## config.mk

```make
export PLATFORM = ihp-sg13g2
export DESIGN_NAME = mem_arbiter_flat
export DESIGN_NICKNAME = d
export VERILOG_FILES = /design/src/rtl/mem_arbiter_pkg.sv /design/src/rtl/mem_arbiter_if.sv /design/src/rtl/mem_arbiter_rr_pick2.sv /design/src/rtl/mem_arbiter.sv /design/src/flat_wrapper.sv
export SDC_FILE = /design/constraint.sdc
export NUM_CORES = 1
export LEC_CHECK = 0
export ABC_CLOCK_PERIOD_IN_PS = 850
export BUFFER_PORTS_ARGS = -buffer_cell sg13g2_buf_2
export CAP_MARGIN = 20
export CORE_MARGIN = 24
export CORE_UTILIZATION = 43
export CTS_BUF_LIST = sg13g2_buf_2
export CTS_CLUSTER_DIAMETER = 150
export DETAILED_ROUTE_END_ITERATION = 12
export PLACE_DENSITY = 0.79
export SLEW_MARGIN = 15
export SYNTH_ARGS = -nofsm -noshare
export SYNTH_HDL_FRONTEND = slang
export SYNTH_HIERARCHICAL = 1
export SYNTH_SLANG_ARGS = --single-unit
```

## constraint.sdc

```tcl
create_clock -name clk -period 0.85 [get_ports clk]
set_input_delay 0.17 -clock clk [delete_from_list [all_inputs] [get_ports clk]]
set_output_delay 0.17 -clock clk [all_outputs]
set_load 0.1 [all_outputs]
```

## src/rtl/mem_arbiter_pkg.sv

```systemverilog
// Shared encodings for the CPU/DMA memory arbiter.
package mem_arb_pkg;

  typedef enum logic [1:0] {
    ST_IDLE   = 2'd0,
    ST_ACCESS = 2'd1,
    ST_RESP   = 2'd2
  } state_e;

  localparam logic OWN_CPU = 1'b0;
  localparam logic OWN_DMA = 1'b1;

  localparam int MAX_LOCK_DEF = 16;

endpackage

```

## src/rtl/mem_arbiter_if.sv

```systemverilog
// Requester-side bundle: CPU and DMA request/ack channels plus shared read data.
// The arbiter connects through 'slave', requesters through 'master'.
interface mem_arbiter_if #(
  parameter int ADDR_W = 16,
  parameter int DATA_W = 8
);
  logic              cpu_req;
  logic              cpu_we;
  logic              cpu_lock;
  logic [ADDR_W-1:0] cpu_addr;
  logic [DATA_W-1:0] cpu_wdata;
  logic              cpu_ack;

  logic              dma_req;
  logic              dma_we;
  logic              dma_lock;
  logic [ADDR_W-1:0] dma_addr;
  logic [DATA_W-1:0] dma_wdata;
  logic              dma_ack;

  logic [DATA_W-1:0] rdata;

  modport slave (
    input  cpu_req, cpu_we, cpu_lock, cpu_addr, cpu_wdata,
    input  dma_req, dma_we, dma_lock, dma_addr, dma_wdata,
    output cpu_ack, dma_ack, rdata
  );

  modport master (
    output cpu_req, cpu_we, cpu_lock, cpu_addr, cpu_wdata,
    output dma_req, dma_we, dma_lock, dma_addr, dma_wdata,
    input  cpu_ack, dma_ack, rdata
  );
endinterface

```

## src/rtl/mem_arbiter_rr_pick2.sv

```systemverilog
// Combinational two-way picker: honours an active lock when the owner is
// requesting, otherwise round-robin on the pointer (ptr = port favoured).
module rr_pick2
  import mem_arb_pkg::*;
(
  input  logic cpu_req_i,
  input  logic dma_req_i,
  input  logic ptr_i,
  input  logic lock_i,
  input  logic owner_i,
  output logic vld_o,
  output logic win_o
);

  logic owner_req;
  assign owner_req = (owner_i == OWN_DMA) ? dma_req_i : cpu_req_i;

  // Lock beats round-robin only while the owner keeps requesting.
  always_comb begin
    vld_o = cpu_req_i | dma_req_i;
    win_o = OWN_CPU;
    if (lock_i && owner_req)          win_o = owner_i;
    else if (cpu_req_i && dma_req_i)  win_o = ptr_i;
    else                              win_o = dma_req_i ? OWN_DMA : OWN_CPU;
  end

endmodule

```

## src/rtl/mem_arbiter.sv

```systemverilog
// CPU/DMA arbiter for a single synchronous 8-bit memory port.
// IDLE -> ACCESS (one strobe cycle) -> RESP (ack + rdata) -> IDLE.
// Define MEM_ARB_LOCK_EN to build the bounded bus-lock for bursts.
module mem_arbiter
  import mem_arb_pkg::*;
#(
  parameter int ADDR_W   = 16,
  parameter int DATA_W   = 8,
  parameter int MAX_LOCK = MAX_LOCK_DEF
) (
  input  logic              clk,
  input  logic              reset,
  mem_arbiter_if.slave      bus,
  output logic [ADDR_W-1:0] mem_addr,
  output logic [DATA_W-1:0] mem_wdata,
  output logic              mem_read,
  output logic              mem_write,
  input  logic [DATA_W-1:0] mem_rdata,
  output logic              owner
);

  state_e            state_q;
  logic [ADDR_W-1:0] addr_q;
  logic [DATA_W-1:0] wdata_q;
  logic              we_q;
  logic              owner_q;
  logic              rr_q;
  logic              mem_read_q, mem_write_q;
  logic              cpu_ack_q, dma_ack_q;

  logic              lock_eff;
  logic              gnt_vld, gnt_win;
  logic [ADDR_W-1:0] addr_d;
  logic [DATA_W-1:0] wdata_d;
  logic              we_d;

`ifdef MEM_ARB_LOCK_EN
  localparam int CNT_W = $clog2(MAX_LOCK + 1);
  logic [CNT_W-1:0] cnt_q;
  logic             lock_q;
  logic             sat;
  logic             lock_d;
  // Saturated counter forces one ordinary arbitration before the lock re-arms.
  assign sat      = (cnt_q == CNT_W'(MAX_LOCK));
  assign lock_eff = lock_q & ~sat;
  assign lock_d   = gnt_win ? bus.dma_lock : bus.cpu_lock;
`else
  localparam int unused_max_lock = MAX_LOCK;
  logic unused_lock;
  assign unused_lock = bus.cpu_lock ^ bus.dma_lock;
  assign lock_eff    = 1'b0;
`endif

  rr_pick2 u_pick (
    .cpu_req_i (bus.cpu_req),
    .dma_req_i (bus.dma_req),
    .ptr_i     (rr_q),
    .lock_i    (lock_eff),
    .owner_i   (owner_q),
    .vld_o     (gnt_vld),
    .win_o     (gnt_win)
  );

  assign addr_d  = gnt_win ? bus.dma_addr  : bus.cpu_addr;
  assign wdata_d = gnt_win ? bus.dma_wdata : bus.cpu_wdata;
  assign we_d    = gnt_win ? bus.dma_we    : bus.cpu_we;

  // Arbitration FSM; strobes and acks are registered so they line up with the state.
  always_ff @(posedge clk) begin
    if (reset) begin
      state_q     <= ST_IDLE;
      addr_q      <= '0;
      wdata_q     <= '0;
      we_q        <= 1'b0;
      owner_q     <= OWN_CPU;
      rr_q        <= OWN_CPU;
      mem_read_q  <= 1'b0;
      mem_write_q <= 1'b0;
      cpu_ack_q   <= 1'b0;
      dma_ack_q   <= 1'b0;
`ifdef MEM_ARB_LOCK_EN
      cnt_q       <= '0;
      lock_q      <= 1'b0;
`endif
    end else begin
      mem_read_q  <= 1'b0;
      mem_write_q <= 1'b0;
      cpu_ack_q   <= 1'b0;
      dma_ack_q   <= 1'b0;
      case (state_q)
        ST_IDLE: begin
          if (gnt_vld) begin
            addr_q      <= addr_d;
            wdata_q     <= wdata_d;
            we_q        <= we_d;
            owner_q     <= gnt_win;
            rr_q        <= ~gnt_win;
            mem_read_q  <= ~we_d;
            mem_write_q <= we_d;
            state_q     <= ST_ACCESS;
`ifdef MEM_ARB_LOCK_EN
            lock_q      <= lock_d;
            if (sat || (gnt_win != owner_q)) cnt_q <= '0;
`endif
          end
        end
        ST_ACCESS: begin
          cpu_ack_q <= (owner_q == OWN_CPU);
          dma_ack_q <= (owner_q == OWN_DMA);
          state_q   <= ST_RESP;
        end
        ST_RESP: begin
`ifdef MEM_ARB_LOCK_EN
          if (lock_q) cnt_q <= sat ? cnt_q : cnt_q + CNT_W'(1);
          else        cnt_q <= '0;
`endif
          state_q <= ST_IDLE;
        end
        default: state_q <= ST_IDLE;
      endcase
    end
  end

  assign mem_addr    = addr_q;
  assign mem_wdata   = wdata_q;
  assign mem_read    = mem_read_q;
  assign mem_write   = mem_write_q;
  assign owner       = owner_q;
  assign bus.cpu_ack = cpu_ack_q;
  assign bus.dma_ack = dma_ack_q;
  // Memory data arrives in the RESP cycle, so it is passed straight through.
  assign bus.rdata   = ((cpu_ack_q | dma_ack_q) & ~we_q) ? mem_rdata : '0;

endmodule

```

## src/flat_wrapper.sv

```systemverilog
// flat-port wrapper written by rule: the top's interface ports become plain ports
module mem_arbiter_flat import mem_arb_pkg::*;
#(
  parameter int ADDR_W   = 16,
  parameter int DATA_W   = 8,
  parameter int MAX_LOCK = MAX_LOCK_DEF
)
  (clk, reset, mem_addr, mem_wdata, mem_read, mem_write, mem_rdata, owner, bus_cpu_req, bus_cpu_we, bus_cpu_lock, bus_cpu_addr, bus_cpu_wdata, bus_dma_req, bus_dma_we, bus_dma_lock, bus_dma_addr, bus_dma_wdata, bus_cpu_ack, bus_dma_ack, bus_rdata);
  mem_arbiter_if #(.ADDR_W(ADDR_W), .DATA_W(DATA_W)) bus_i ();
  input  logic clk;
  input  logic reset;
  output logic [ADDR_W-1:0] mem_addr;
  output logic [DATA_W-1:0] mem_wdata;
  output logic mem_read;
  output logic mem_write;
  input  logic [DATA_W-1:0] mem_rdata;
  output logic owner;
  input wire logic [$bits(bus_i.cpu_req)-1:0] bus_cpu_req;
  input wire logic [$bits(bus_i.cpu_we)-1:0] bus_cpu_we;
  input wire logic [$bits(bus_i.cpu_lock)-1:0] bus_cpu_lock;
  input wire logic [$bits(bus_i.cpu_addr)-1:0] bus_cpu_addr;
  input wire logic [$bits(bus_i.cpu_wdata)-1:0] bus_cpu_wdata;
  input wire logic [$bits(bus_i.dma_req)-1:0] bus_dma_req;
  input wire logic [$bits(bus_i.dma_we)-1:0] bus_dma_we;
  input wire logic [$bits(bus_i.dma_lock)-1:0] bus_dma_lock;
  input wire logic [$bits(bus_i.dma_addr)-1:0] bus_dma_addr;
  input wire logic [$bits(bus_i.dma_wdata)-1:0] bus_dma_wdata;
  output wire logic [$bits(bus_i.cpu_ack)-1:0] bus_cpu_ack;
  output wire logic [$bits(bus_i.dma_ack)-1:0] bus_dma_ack;
  output wire logic [$bits(bus_i.rdata)-1:0] bus_rdata;
  assign bus_i.cpu_req = bus_cpu_req;
  assign bus_i.cpu_we = bus_cpu_we;
  assign bus_i.cpu_lock = bus_cpu_lock;
  assign bus_i.cpu_addr = bus_cpu_addr;
  assign bus_i.cpu_wdata = bus_cpu_wdata;
  assign bus_i.dma_req = bus_dma_req;
  assign bus_i.dma_we = bus_dma_we;
  assign bus_i.dma_lock = bus_dma_lock;
  assign bus_i.dma_addr = bus_dma_addr;
  assign bus_i.dma_wdata = bus_dma_wdata;
  assign bus_cpu_ack = bus_i.cpu_ack;
  assign bus_dma_ack = bus_i.dma_ack;
  assign bus_rdata = bus_i.rdata;
  mem_arbiter #(.ADDR_W(ADDR_W), .DATA_W(DATA_W), .MAX_LOCK(MAX_LOCK)) u_core (.clk(clk), .reset(reset), .bus(bus_i), .mem_addr(mem_addr), .mem_wdata(mem_wdata), .mem_read(mem_read), .mem_write(mem_write), .mem_rdata(mem_rdata), .owner(owner));
endmodule
```

==> results of run 1 <==
==> per-layer routing <==
layer | share of wire (%) | vias up | wire length (um) | track usage (%)
Metal5 | 0 | - | 0 | 0
Metal4 | 2.7 | 0 | 232 | 0.1297
Metal3 | 42 | 45 | 3552 | 9.302
Metal2 | 55 | 717 | 4704 | 17.04
Metal1 | - | 901 | - | -
==> synth_stat cells <==
| cell type | number | area, sq um |
|---|---|---|
| dfrbpq_1 | 33 | 1617 |
| nand2b_2 | 1 | 14.52 |
| nand3_1 | 24 | 217.7 |
| tiehi | 1 | 7.258 |
| nor2_1 | 2 | 14.52 |
| nor2b_1 | 2 | 18.14 |
| mux2_1 | 25 | 453.6 |
| o21ai_1 | 29 | 263.1 |
| buf_8 | 6 | 141.5 |
| or2_1 | 1 | 9.072 |
| and2_1 | 12 | 108.9 |
| nand3b_1 | 2 | 25.40 |
| nand2b_1 | 1 | 9.072 |
| nor4_1 | 1 | 10.89 |
| nor2_2 | 1 | 10.89 |
| and3_1 | 1 | 12.70 |
| buf_4 | 3 | 43.55 |
| inv_1 | 27 | 147.0 |
| a21oi_1 | 3 | 27.22 |
| buf_2 | 3 | 27.22 |
| tielo | 1 | 7.258 |
==> cell usage in the layout, fill, tap and decap left out <==
master    instances
mux2_1           24
dfrbpq_1         30
buf_16           12
nand3b_1          2
and2_2            8
nand2b_1          1
dfrbpq_2          3
buf_2            78
buf_4            16
buf_8            16
or2_1             1
a21oi_2           1
nor4_2            1
nand3_1          24
tiehi            33
nor2_2            3
nand2b_2          1
nor2b_1           2
a21oi_1           2
o21ai_1          29
buf_1            12
inv_1            34
mux2_2            1
tielo             2
and3_1            1
and2_1            4
==> critical path: cells and delay by family (launching register included) <==
| family | cells | cell delay [ns] |
|---|---|---|
| simple gates | 3 | 0.31 |
| flops | 1 | 0.20 |
| buf+inv | 1 | 0.09 |
==> state kept, by name, summed over array words and instances, names as in the netlist <==
| signal | cells |
|---|---|
| u_core/bus.cpu_ack | 1 |
| u_core/bus.dma_ack | 1 |
| u_core/mem_addr | 16 |
| u_core/mem_read | 1 |
| u_core/mem_wdata | 8 |
| u_core/mem_write | 1 |
| u_core/owner | 1 |
| u_core/rr_q | 1 |
| u_core/state_q | 2 |
| u_core/we_q | 1 |
==> stage by stage <==
| step | setup WS (ns) | utilization (%) |
|---|---|---|
| floorplan | -0.1000 | - |
| global placement | -0.1286 | 65.90 |
| detailed placement | -0.1364 | 65.90 |
| CTS | -0.1899 | 70.19 |
| global route | -0.2546 | 73.41 |
| finish | -0.1791 | 73.41 |
==> power by group <==
part | switching [mW] | internal [mW] | total [mW]
clock | 0.387 | 0.233 | 0.620
combinational | 0.735 | 0.531 | 1.27
sequential | 0.0572 | 2.26 | 2.32
==> cell type report <==
class | count | area (sq um) | area share, %
clock buffer | 9 | 81.65 | 1.557
clock inverter | 7 | 38.10 | 0.7264
inverter | 27 | 147.0 | 2.802
multi-input combinational | 105 | 1236 | 23.56
sequential | 33 | 1622 | 30.92
tie | 35 | 254.0 | 4.843
timing repair buffer | 125 | 1867 | 35.59
==> how the worst min path moves through the flow <==
stage / slack [ns] / end / depth (start not counted)
floorplan: 0.22 / u_core/owner$_SDFFE_PP0P_ / 1
global placement: 0.29 / u_core/mem_addr[11]$_SDFFE_PP0P_ / 2
detailed placement: 0.29 / u_core/mem_wdata[2]$_SDFFE_PP0P_ / 2
CTS: 0.07 / u_core/owner$_SDFFE_PP0P_ / 2
global route: 0.05 / u_core/owner$_SDFFE_PP0P_ / 2
finish: 0.07 / u_core/owner$_SDFFE_PP0P_ / 2
==> logic make-up (layout without fill, tap and decap cells) <==
group,count (synthesis),in the layout,synth area share (%)
and+or+nand+nor,48,48,14.18
DFF,33,33,50.74
muxes,25,25,14.24
buffers and inverters,39,168,11.28
other,2,35,0.4556
AOI/OAI and AO/OA,32,32,9.112
==> timing repair <==
| item | in CTS | in global routing |
|---|---|---|
| endpoints found under the hold margin | 0 | 0 |
| cloned | 0 | 0 |
| setup buffers | 2 | 0 |
| endpoints found under the setup margin | 47 | 66 |
| gates resized for setup | 20 | 32 |
| pin swaps | 20 | 5 |
==> results.md, run 1 <==
- Max VDD drop: 5.735 mV
- DR pass1 iterations: 4
- Worst Setup EP: bus_rdata[6]
- Setup slack, reg-to-reg: -0.13 ns
- Cts hold-fix bufs: 0
- Yosys cell types: 21
- Die area: 17980 sq um
- Failing checks: setup timing
- Critical path class: reg2out
- Synth Instances: 179
- PnR worst setup slack: -0.1791 ns
- Final Hold Viols: 0
- CP max FO: 8
- Residual DRC: 0
- Worst hold slack: 0.07347 ns
- CTS sink cnt: 33
- Finished Cell Area: 5245 sq um
- Pin count of the biggest net entering global routing: 9
- Nets: 400
- Synth warnings: 5
- Final GP Congestion: 0.5805
- Worst-case clock buffer depth: 2
- CP max stage cell: dfrbpq_2
- Total wire length after detailed routing: 8489 um
- PD cells: 801.1 nW/um^2
- P_leak: 172.3 nW
- Outcome: finished with violations
- TritonCTS buffer count: 9
- Worst-Margin Slew: 0.2303 ns
- Initial Util: 44.59%
- Overall Power: 4.202 mW
- CTS tree: done
- Post-synthesis register bit count: 33
- H-tree depth: 3
- FF-to-FF End: u_core/mem_addr[9]$_SDFFE_PP0P_
- WP data required: 0.68 ns
- Unrepaired setup endpoints after global routing: true
- Max_slew headroom: 90.82%
- Die Width: 134.1 um
- Number of global-route vias before repair: 1732
- Hold path startpoint: reset
- CTS clk-pin slew, worst paths: 0.06 ns
- Initial antenna violation count: 0
- DR vias/cell: 4.877
- Hold Path Class: in2reg
- CTS root buffer: buf_2
- Delay of the slowest critical-path stage: 0.20 ns
- Post-Layout Cell Count: 341
- Gr ovfl total: 0
- Cell count of the worst reg-to-reg path: 7
- Placed cell count: 323
- Pins over their slew limit: 0
- All-Layer GR Usage: 6.383%
- Worst r2r src: u_core/rr_q$_SDFFE_PP0P_
- Row count: 22
- Setup Total Neg Slack: -4.215 ns
- Die Y-Extent: 134.1 um
- FILL cells: 322
- Max Cap Violations: 0
- DR WL/cell: 24.89 um
- Routed Antenna Nets: 0
- Clock Skews: 0.006870 ns
- First-pass GRT wire length: 12170 um
- Post-synthesis sequential area ratio: 50.74%
- Setup crit start kind: register
- Critical path, cell by cell: nor2_2 -> nor2_2 -> and2_2 -> buf_16
- Area after DPL: 4708 sq um
- Core area: 7145 sq um
- DP HPWL: 6918 um
- Final worst-path cycle share: 121.1%
- Critical Path AT: 0.86 ns
- # IOs: 101
- Worst Setup End Kind: output pin
- Critical Path Start: u_core/bus.dma_ack$_SDFF_PP0_
- Area delta synth->final: 64.64%
- Initial DRC count: 62
- Tap Cells: 0
- Most used cell, CP: nor2_2
- Max-fanout violation count: 0
- Mean instance size in the synthesized netlist: 17.80 sq um
- Period minus WS final: 1.029 ns
- Latest clock arrival within the worst-skew pair: 0.25 ns
- Post-Syn Area: 3186 sq um
- Vias: 1663
- Share of layout cells above drive strength 1: 41.06%
- I/O Buffers: 98
- Fmax: 0.9717 GHz
- Ant. Diodes: 0
- Final Setup Violations: 36
Power figures use the tool's default switching activity.
==> run 2: changes to the inputs <==
--- a/config.mk
+++ b/config.mk
@@ -8,12 +8,14 @@
 export ABC_CLOCK_PERIOD_IN_PS = 850
 export BUFFER_PORTS_ARGS = -buffer_cell sg13g2_buf_2
 export CAP_MARGIN = 20
+export CELL_PAD_IN_SITES_DETAIL_PLACEMENT = 2
+export CELL_PAD_IN_SITES_GLOBAL_PLACEMENT = 2
 export CORE_MARGIN = 24
-export CORE_UTILIZATION = 43
+export CORE_UTILIZATION = 26
 export CTS_BUF_LIST = sg13g2_buf_2
 export CTS_CLUSTER_DIAMETER = 150
 export DETAILED_ROUTE_END_ITERATION = 12
-export PLACE_DENSITY = 0.79
+export PLACE_DENSITY_LB_ADDON = 0.1
 export SLEW_MARGIN = 15
 export SYNTH_ARGS = -nofsm -noshare
 export SYNTH_HDL_FRONTEND = slang
==> results.md, run 2 (synthesized netlist as in run 1, its figures left out) <==
- Setup Total Neg Slack: -5.341 ns (was -4.215 ns)
- CTS sink cnt: 33 (unchanged)
- Post-Layout Cell Count: 343 (was 341)
- Clock Skews: 0.007596 ns (was 0.006870 ns)
- Worst hold slack: 0.07819 ns (was 0.07347 ns)
- Fmax: 0.9472 GHz (was 0.9717 GHz)
- Setup slack, reg-to-reg: -0.18 ns (was -0.13 ns)
- Period minus WS final: 1.056 ns (was 1.029 ns)
- Worst-case clock buffer depth: 2 (unchanged)
- Most frequent cells in the layout: buf_2, inv_1, tiehi (unchanged)
- Area delta synth->final: 68.34% (was 64.64%)
- All-Layer GR Usage: 4.988% (was 6.383%)
- TritonCTS buffer count: 9 (unchanged)
- CP max FO: 8 (unchanged)
- Max Cap Violations: 0 (unchanged)
- Final GP Congestion: 0.5615 (was 0.5805)
- Setup crit start kind: register (unchanged)
- CTS root buffer: buf_2 (unchanged)
- Seq pwr share: 54.8% (was 55.1%)
- Nets: 402 (was 400)
- Die area: 25190 sq um (was 17980 sq um)
- Max VDD drop: 9.882 mV (was 5.735 mV)
- Placed cell count: 320 (was 323)
- Final Setup Violations: 36 (unchanged)
- Outcome: finished with violations (unchanged)
- DR vias/cell: 4.735 (was 4.877)
- Hold Path Class: in2reg (unchanged)
- Gr ovfl total: 0 (unchanged)
- Finished Cell Area: 5363 sq um (was 5245 sq um)
- CTS clk-pin slew, worst paths: 0.06 ns (about the same)
- DR pass1 iterations: 4 (unchanged)
- Logic pwr share: 30.9% (was 30.1%)
- CTS tree: done (unchanged)
- Share of layout cells above drive strength 1: 42.57% (was 41.06%)
- DR WL/cell: 27.79 um (was 24.89 um)
- Ant. Diodes: 0 (unchanged)
- PD cells: 789.3 nW/um^2 (was 801.1 nW/um^2)
- WP data required: 0.68 ns (about the same)
- PnR worst setup slack: -0.2057 ns (was -0.1791 ns)
- Tap Cells: 0 (unchanged)
- DP HPWL: 7768 um (was 6918 um)
- Switch share: 27.92% (was 28.07%)
- Area after DPL: 4728 sq um (was 4708 sq um)
- Max_slew headroom: 91.26% (was 90.82%)
- Failing checks: setup timing (unchanged)
- Core area: 11680 sq um (was 7145 sq um)
- Critical path class: reg2out (unchanged)
- H-tree depth: 3 (unchanged)
- Initial Util: 27.27% (was 44.59%)
- Max-fanout violation count: 0 (unchanged)
- P_leak: 434.4 nW (was 172.3 nW)
- # IOs: 101 (unchanged)
- Latest clock arrival within the worst-skew pair: 0.24 ns (was 0.25 ns)
- I/O Buffers: 98 (unchanged)
- Unrepaired setup endpoints after global routing: true (unchanged)
- Clock share of power: 14.3% (was 14.7%)
- Initial antenna violation count: 0 (unchanged)
- Initial DRC count: 57 (was 62)
- Die Y-Extent: 158.7 um (was 134.1 um)
- Die Width: 158.7 um (was 134.1 um)
- Largest register FFs: 16 (unchanged)
- Worst-Margin Slew: 0.2192 ns (was 0.2303 ns)
- Leading cell type in the layout, fill and taps excluded: buf_2 (unchanged)
- Vias: 1624 (was 1663)
- Pin count of the biggest net entering global routing: 9 (unchanged)
- Routed Antenna Nets: 0 (unchanged)
- Switching pwr: 1.182 mW (was 1.179 mW)
- Worst Setup End Kind: output pin (unchanged)
- Residual DRC: 0 (unchanged)
- First-pass GRT wire length: 13620 um (was 12170 um)
- Total wire length after detailed routing: 9532 um (was 8489 um)
- Cts hold-fix bufs: 0 (unchanged)
- Final Hold Viols: 0 (unchanged)
- Final worst-path cycle share: 124.2% (was 121.1%)
- Number of global-route vias before repair: 1842 (was 1732)
- Pins over their slew limit: 0 (unchanged)
- Internal power: 3.051 mW (was 3.022 mW)
- Row count: 28 (was 22)
- Critical Path AT: 0.89 ns (was 0.86 ns)
[run 2: cell count changes in the layout (fill, tap and decap cells not counted), sizes merged]
cell / before / now
buf: 134 / 136
[run 2: metrics by stage]
stage	total power, mW	setup slack [ns]	util (%)
global route	4.422	-0.2947	45.90
global placement	3.469	-0.1438	40.47
floorplan	3.131	-0.1000	-
CTS	4.164	-0.2286	43.34
detailed placement	3.483	-0.1540	40.47
finish	4.233	-0.2057	45.90
[run 2: path summary, 6_finish.rpt]
kind | from | end | depth (start not counted)
hold reg to reg | u_core/owner$_SDFFE_PP0P_ | u_core/bus.cpu_ack$_SDFF_PP0_ | 1
setup / recovery | u_core/bus.dma_ack$_SDFF_PP0_ | bus_rdata[3] | 4
setup reg to reg | u_core/rr_q$_SDFFE_PP0P_ | u_core/we_q$_SDFFE_PP0P_ | 6
hold / removal | reset | u_core/owner$_SDFFE_PP0P_ | 2
[run 2: what timing repair did]
action	4_1_cts	5_1_grt
endpoints found under the setup margin	54	62
gates resized for setup	28	34
pin swaps	33	7
setup buffers	2	5
[run 2: power by group through the flow]
stage               clock (mW)  sequential, mW  combinational (mW)
floorplan                    0            2.73               0.400
global placement             0            2.33                1.14
detailed placement           0            2.34                1.14
CTS                      0.643            2.31                1.22
global route             0.710            2.33                1.38
finish                   0.605            2.32                1.31
[run 2: cell type report]
type,count,area [sq um]
Multi-Input combinational cell,105,1236
Fill cell,775,6321
Tie cell,35,254.0
Clock buffer,9,81.65
Inverter,27,147.0
Timing Repair Buffer,127,1983
Sequential cell,33,1624
Clock inverter,7,38.10
[run 2: worst max-delay path: stages (launching register included)]
cell	delay (ns)
dfrbpq_2	0.20
nor2_2	0.04
nor2_2	0.13
and2_2	0.17
buf_16	0.10
[run 2: routing by layer]
metal	share of wire (%)	routed length (um)	global-route usage, %
Metal5	0	0	0
Metal4	0.10	10	0
Metal2	52	4945	11.54
Metal3	48	4577	8.690
==> run 3: changes to the inputs <==
--- a/config.mk
+++ b/config.mk
@@ -5,13 +5,14 @@
 export SDC_FILE = /design/constraint.sdc
 export NUM_CORES = 1
 export LEC_CHECK = 0
+export ABC_AREA = 1
 export ABC_CLOCK_PERIOD_IN_PS = 850
 export BUFFER_PORTS_ARGS = -buffer_cell sg13g2_buf_2
 export CAP_MARGIN = 20
 export CELL_PAD_IN_SITES_DETAIL_PLACEMENT = 2
 export CELL_PAD_IN_SITES_GLOBAL_PLACEMENT = 2
 export CORE_MARGIN = 24
-export CORE_UTILIZATION = 26
+export CORE_UTILIZATION = 27
 export CTS_BUF_LIST = sg13g2_buf_2
 export CTS_CLUSTER_DIAMETER = 150
 export DETAILED_ROUTE_END_ITERATION = 12
==> results.md, run 3 <==
- Outcome: finished with violations (unchanged)
- Failing checks: setup timing (unchanged)
- Placed cell count: 430 (was 320)
- H-tree depth: 3 (unchanged)
- Synth warnings: 5 (unchanged)
- Final GP Congestion: 0.5152 (was 0.5615)
- Max_slew headroom: 89.39% (was 91.26%)
- Post-synth top cells: inv_1, nand2_2, nand2_1, dfrbpq_1 (was dfrbpq_1, o21ai_1, inv_1, mux2_1, nand3_1)
- Unrepaired setup endpoints after global routing: true (unchanged)
- Nets: 508 (was 402)
- WP data required: 0.68 ns (about the same)
- Worst-case clock buffer depth: 2 (unchanged)
- Worst Setup End Kind: output pin (unchanged)
- DP HPWL: 8706 um (was 7768 um)
- FILL cells: 954 (was 775)
- PnR worst setup slack: -0.2012 ns (was -0.2057 ns)
- Metal2 wire length: 6408 um (was 4945 um)
- Yosys cell types: 23 (was 21)
- Area delta synth->final: 64.31% (was 68.34%)
- PD cells: 757.0 nW/um^2 (was 789.3 nW/um^2)
- Post-synthesis register bit count: 33 (unchanged)
- Max VDD drop: 20.74 mV (was 9.882 mV)
- Gr ovfl total: 0 (unchanged)
- CTS clk-pin slew, worst paths: 0.07 ns (was 0.06 ns)
- TritonCTS buffer count: 9 (unchanged)
- Cell count of the worst reg-to-reg path: 9 (was 6)
- Share of layout cells above drive strength 1: 56.79% (was 42.57%)
- Post-synthesis sequential area ratio: 41.14% (was 50.74%)
- Initial DRC count: 72 (was 57)
- Final core utilization: 45.74% (was 45.90%)
- Register Area: 1631 sq um (was 1624 sq um)
- CTS root buffer: buf_2 (unchanged)
- Area after DPL: 5565 sq um (was 4728 sq um)
- Max Cap Violations: 0 (unchanged)
- Critical path class: reg2out (unchanged)
- P_leak: 531.0 nW (was 434.4 nW)
- Max-fanout violation count: 0 (unchanged)
- Largest cells by area after synthesis: dfrbpq_1, nand2_2, inv_1 (was dfrbpq_1, mux2_1, o21ai_1)
- Largest register FFs: 16 (unchanged)
- Period minus WS final: 1.051 ns (was 1.056 ns)
- Hold Path Class: in2reg (unchanged)
- DR WL/cell: 23.67 um (was 27.79 um)
- CTS sink cnt: 33 (unchanged)
- Mean instance size in the synthesized netlist: 13.89 sq um (was 17.80 sq um)
- Synth top area share: 41.14% (was 50.74%)
- Finished Cell Area: 6457 sq um (was 5363 sq um)
- Die Y-Extent: 168.6 um (was 158.7 um)
- First-pass GRT wire length: 16010 um (was 13620 um)
- Synth Flop Type: dfrbpq_1 (unchanged)
- Post-Layout Cell Count: 449 (was 343)
- Post-Syn Area: 3930 sq um (was 3186 sq um)
- # IOs: 101 (unchanged)
- Setup crit start kind: register (unchanged)
- Synth Instances: 283 (was 179)
- Ant. Diodes: 0 (unchanged)
- I/O Buffers: 98 (unchanged)
- Die Width: 168.6 um (was 158.7 um)
- CTS tree: done (unchanged)
- Final Setup Violations: 37 (was 36)
- Min-Delay Path Depth: 5 (was 2)
- Pins over their slew limit: 0 (unchanged)
- DR pass1 iterations: 4 (unchanged)
- Routed wl Metal4: 47 um (was 10 um)
- Pin count of the biggest net entering global routing: 9 (unchanged)
- Vias: 1932 (was 1624)
- Critical Path AT: 0.88 ns (was 0.89 ns)
- Initial antenna violation count: 0 (unchanged)
- Final worst-path cycle share: 123.7% (was 124.2%)
- Count leader, synth: inv_1 (was dfrbpq_1)
- Area of the multi-input gates: 1771 sq um (was 1236 sq um)
- Initial Util: 27.84% (was 27.27%)
- CP max FO: 8 (unchanged)
- Setup Total Neg Slack: -3.747 ns (was -5.341 ns)
- Final Hold Viols: 0 (unchanged)
- Clock Skews: 0.008273 ns (was 0.007596 ns)
- Die area: 28440 sq um (was 25190 sq um)
- Latest clock arrival within the worst-skew pair: 0.25 ns (was 0.24 ns)
- Largest area contributor in the netlist: dfrbpq_1 (unchanged)
- All-Layer GR Usage: 5.176% (was 4.988%)
- Worst hold slack: 0.1617 ns (was 0.07819 ns)
- Most frequent cells in the layout: buf_2, nand2_2, inv_1 (was buf_2, inv_1, tiehi)
- Routed Antenna Nets: 0 (unchanged)
- Worst-Margin Slew: 0.2661 ns (was 0.2192 ns)
- Row count: 31 (was 28)
- Fmax: 0.9513 GHz (was 0.9472 GHz)
- Total wire length after detailed routing: 10630 um (was 9532 um)
- Metal3 Routed Length: 4174 um (was 4577 um)
- DR vias/cell: 4.303 (was 4.735)
- Core area: 14120 sq um (was 11680 sq um)
- Number of global-route vias before repair: 2224 (was 1842)
- Tap Cells: 0 (unchanged)
- Residual DRC: 0 (unchanged)
## run 3: cell count changes after synthesis, sizes merged, moves of 3 or more
cell	change
o21ai	-3
nor2b	+9
nand2	+82
buf	+3
and2	-10
nand3	-22
inv	+29
mux2	-25
nor2	+47
## run 3: kinds of logic after synthesis
| family | count (synthesis) | share of synthesized area [%] |
|---|---|---|
| AND/OR/NAND/NOR | 150 | 35.55 |
| buffers and inverters | 71 | 16.71 |
| flip-flops | 33 | 41.14 |
| AO/OA/AOI/OAI | 27 | 6.233 |
| other | 2 | 0.3693 |
## run 3: path summary, 6_finish.rpt
kind	start	endpoint	slack [ns]
hold / removal	bus_dma_wdata[3]	u_core/mem_wdata[3]$_SDFFE_PP0P_	0.16
hold reg to reg	u_core/owner$_SDFFE_PP0P_	u_core/bus.dma_ack$_SDFF_PP0_	0.32
setup / recovery	u_core/bus.cpu_ack$_SDFF_PP0_	bus_rdata[1]	-0.20
setup reg to reg	u_core/rr_q$_SDFFE_PP0P_	u_core/mem_addr[0]$_SDFFE_PP0P_	-0.12
## run 3: report_power, final
| part | switching [mW] | internal, mW | total [mW] |
|---|---|---|---|
| logic | 1.04 | 0.826 | 1.87 |
| clock network | 0.420 | 0.234 | 0.654 |
| registers | 0.0790 | 2.29 | 2.37 |
| total | 1.54 | 3.35 | 4.89 |
## run 3: per-layer routing
| metal | track usage [%] | vias to the layer above | part of all wire [%] |
|---|---|---|---|
| Metal1 | - | 1137 | - |
| Metal4 | 0 | 0 | 0.44 |
| Metal5 | 0 | - | 0 |
| Metal3 | 7.651 | 2 | 39 |
| Metal2 | 13.74 | 793 | 60 |
## run 3: stage by stage
stage	total power [mW]	setup WS (ns)
after detailed placement	3.941	-0.1514
after global routing	5.127	-0.3113
after CTS	4.785	-0.2267
final	4.889	-0.2012
after global placement	3.908	-0.1419
after floorplan	3.526	-0.1878
## run 3: cell type report
type	count	area share, %
inverter	56	4.861
clock inverter	7	0.5901
timing repair buffer	132	36.67
tie	35	3.934
multi-input combinational	177	27.42
clock buffer	9	1.264
sequential	33	25.26
## run 3: critical path, stage by stage (launching register included)
cell      delay (ns)
dfrbpq_2        0.20
o21ai_1         0.11
buf_4           0.16
nor2b_2         0.06
buf_16          0.09
## run 3: repair_timing
item,CTS,global route
resized for setup,71,37
cloned,0,0
hold buffers,0,0
setup buffers,1,2
pin swaps,52,23
endpoints found under the setup margin,66,65
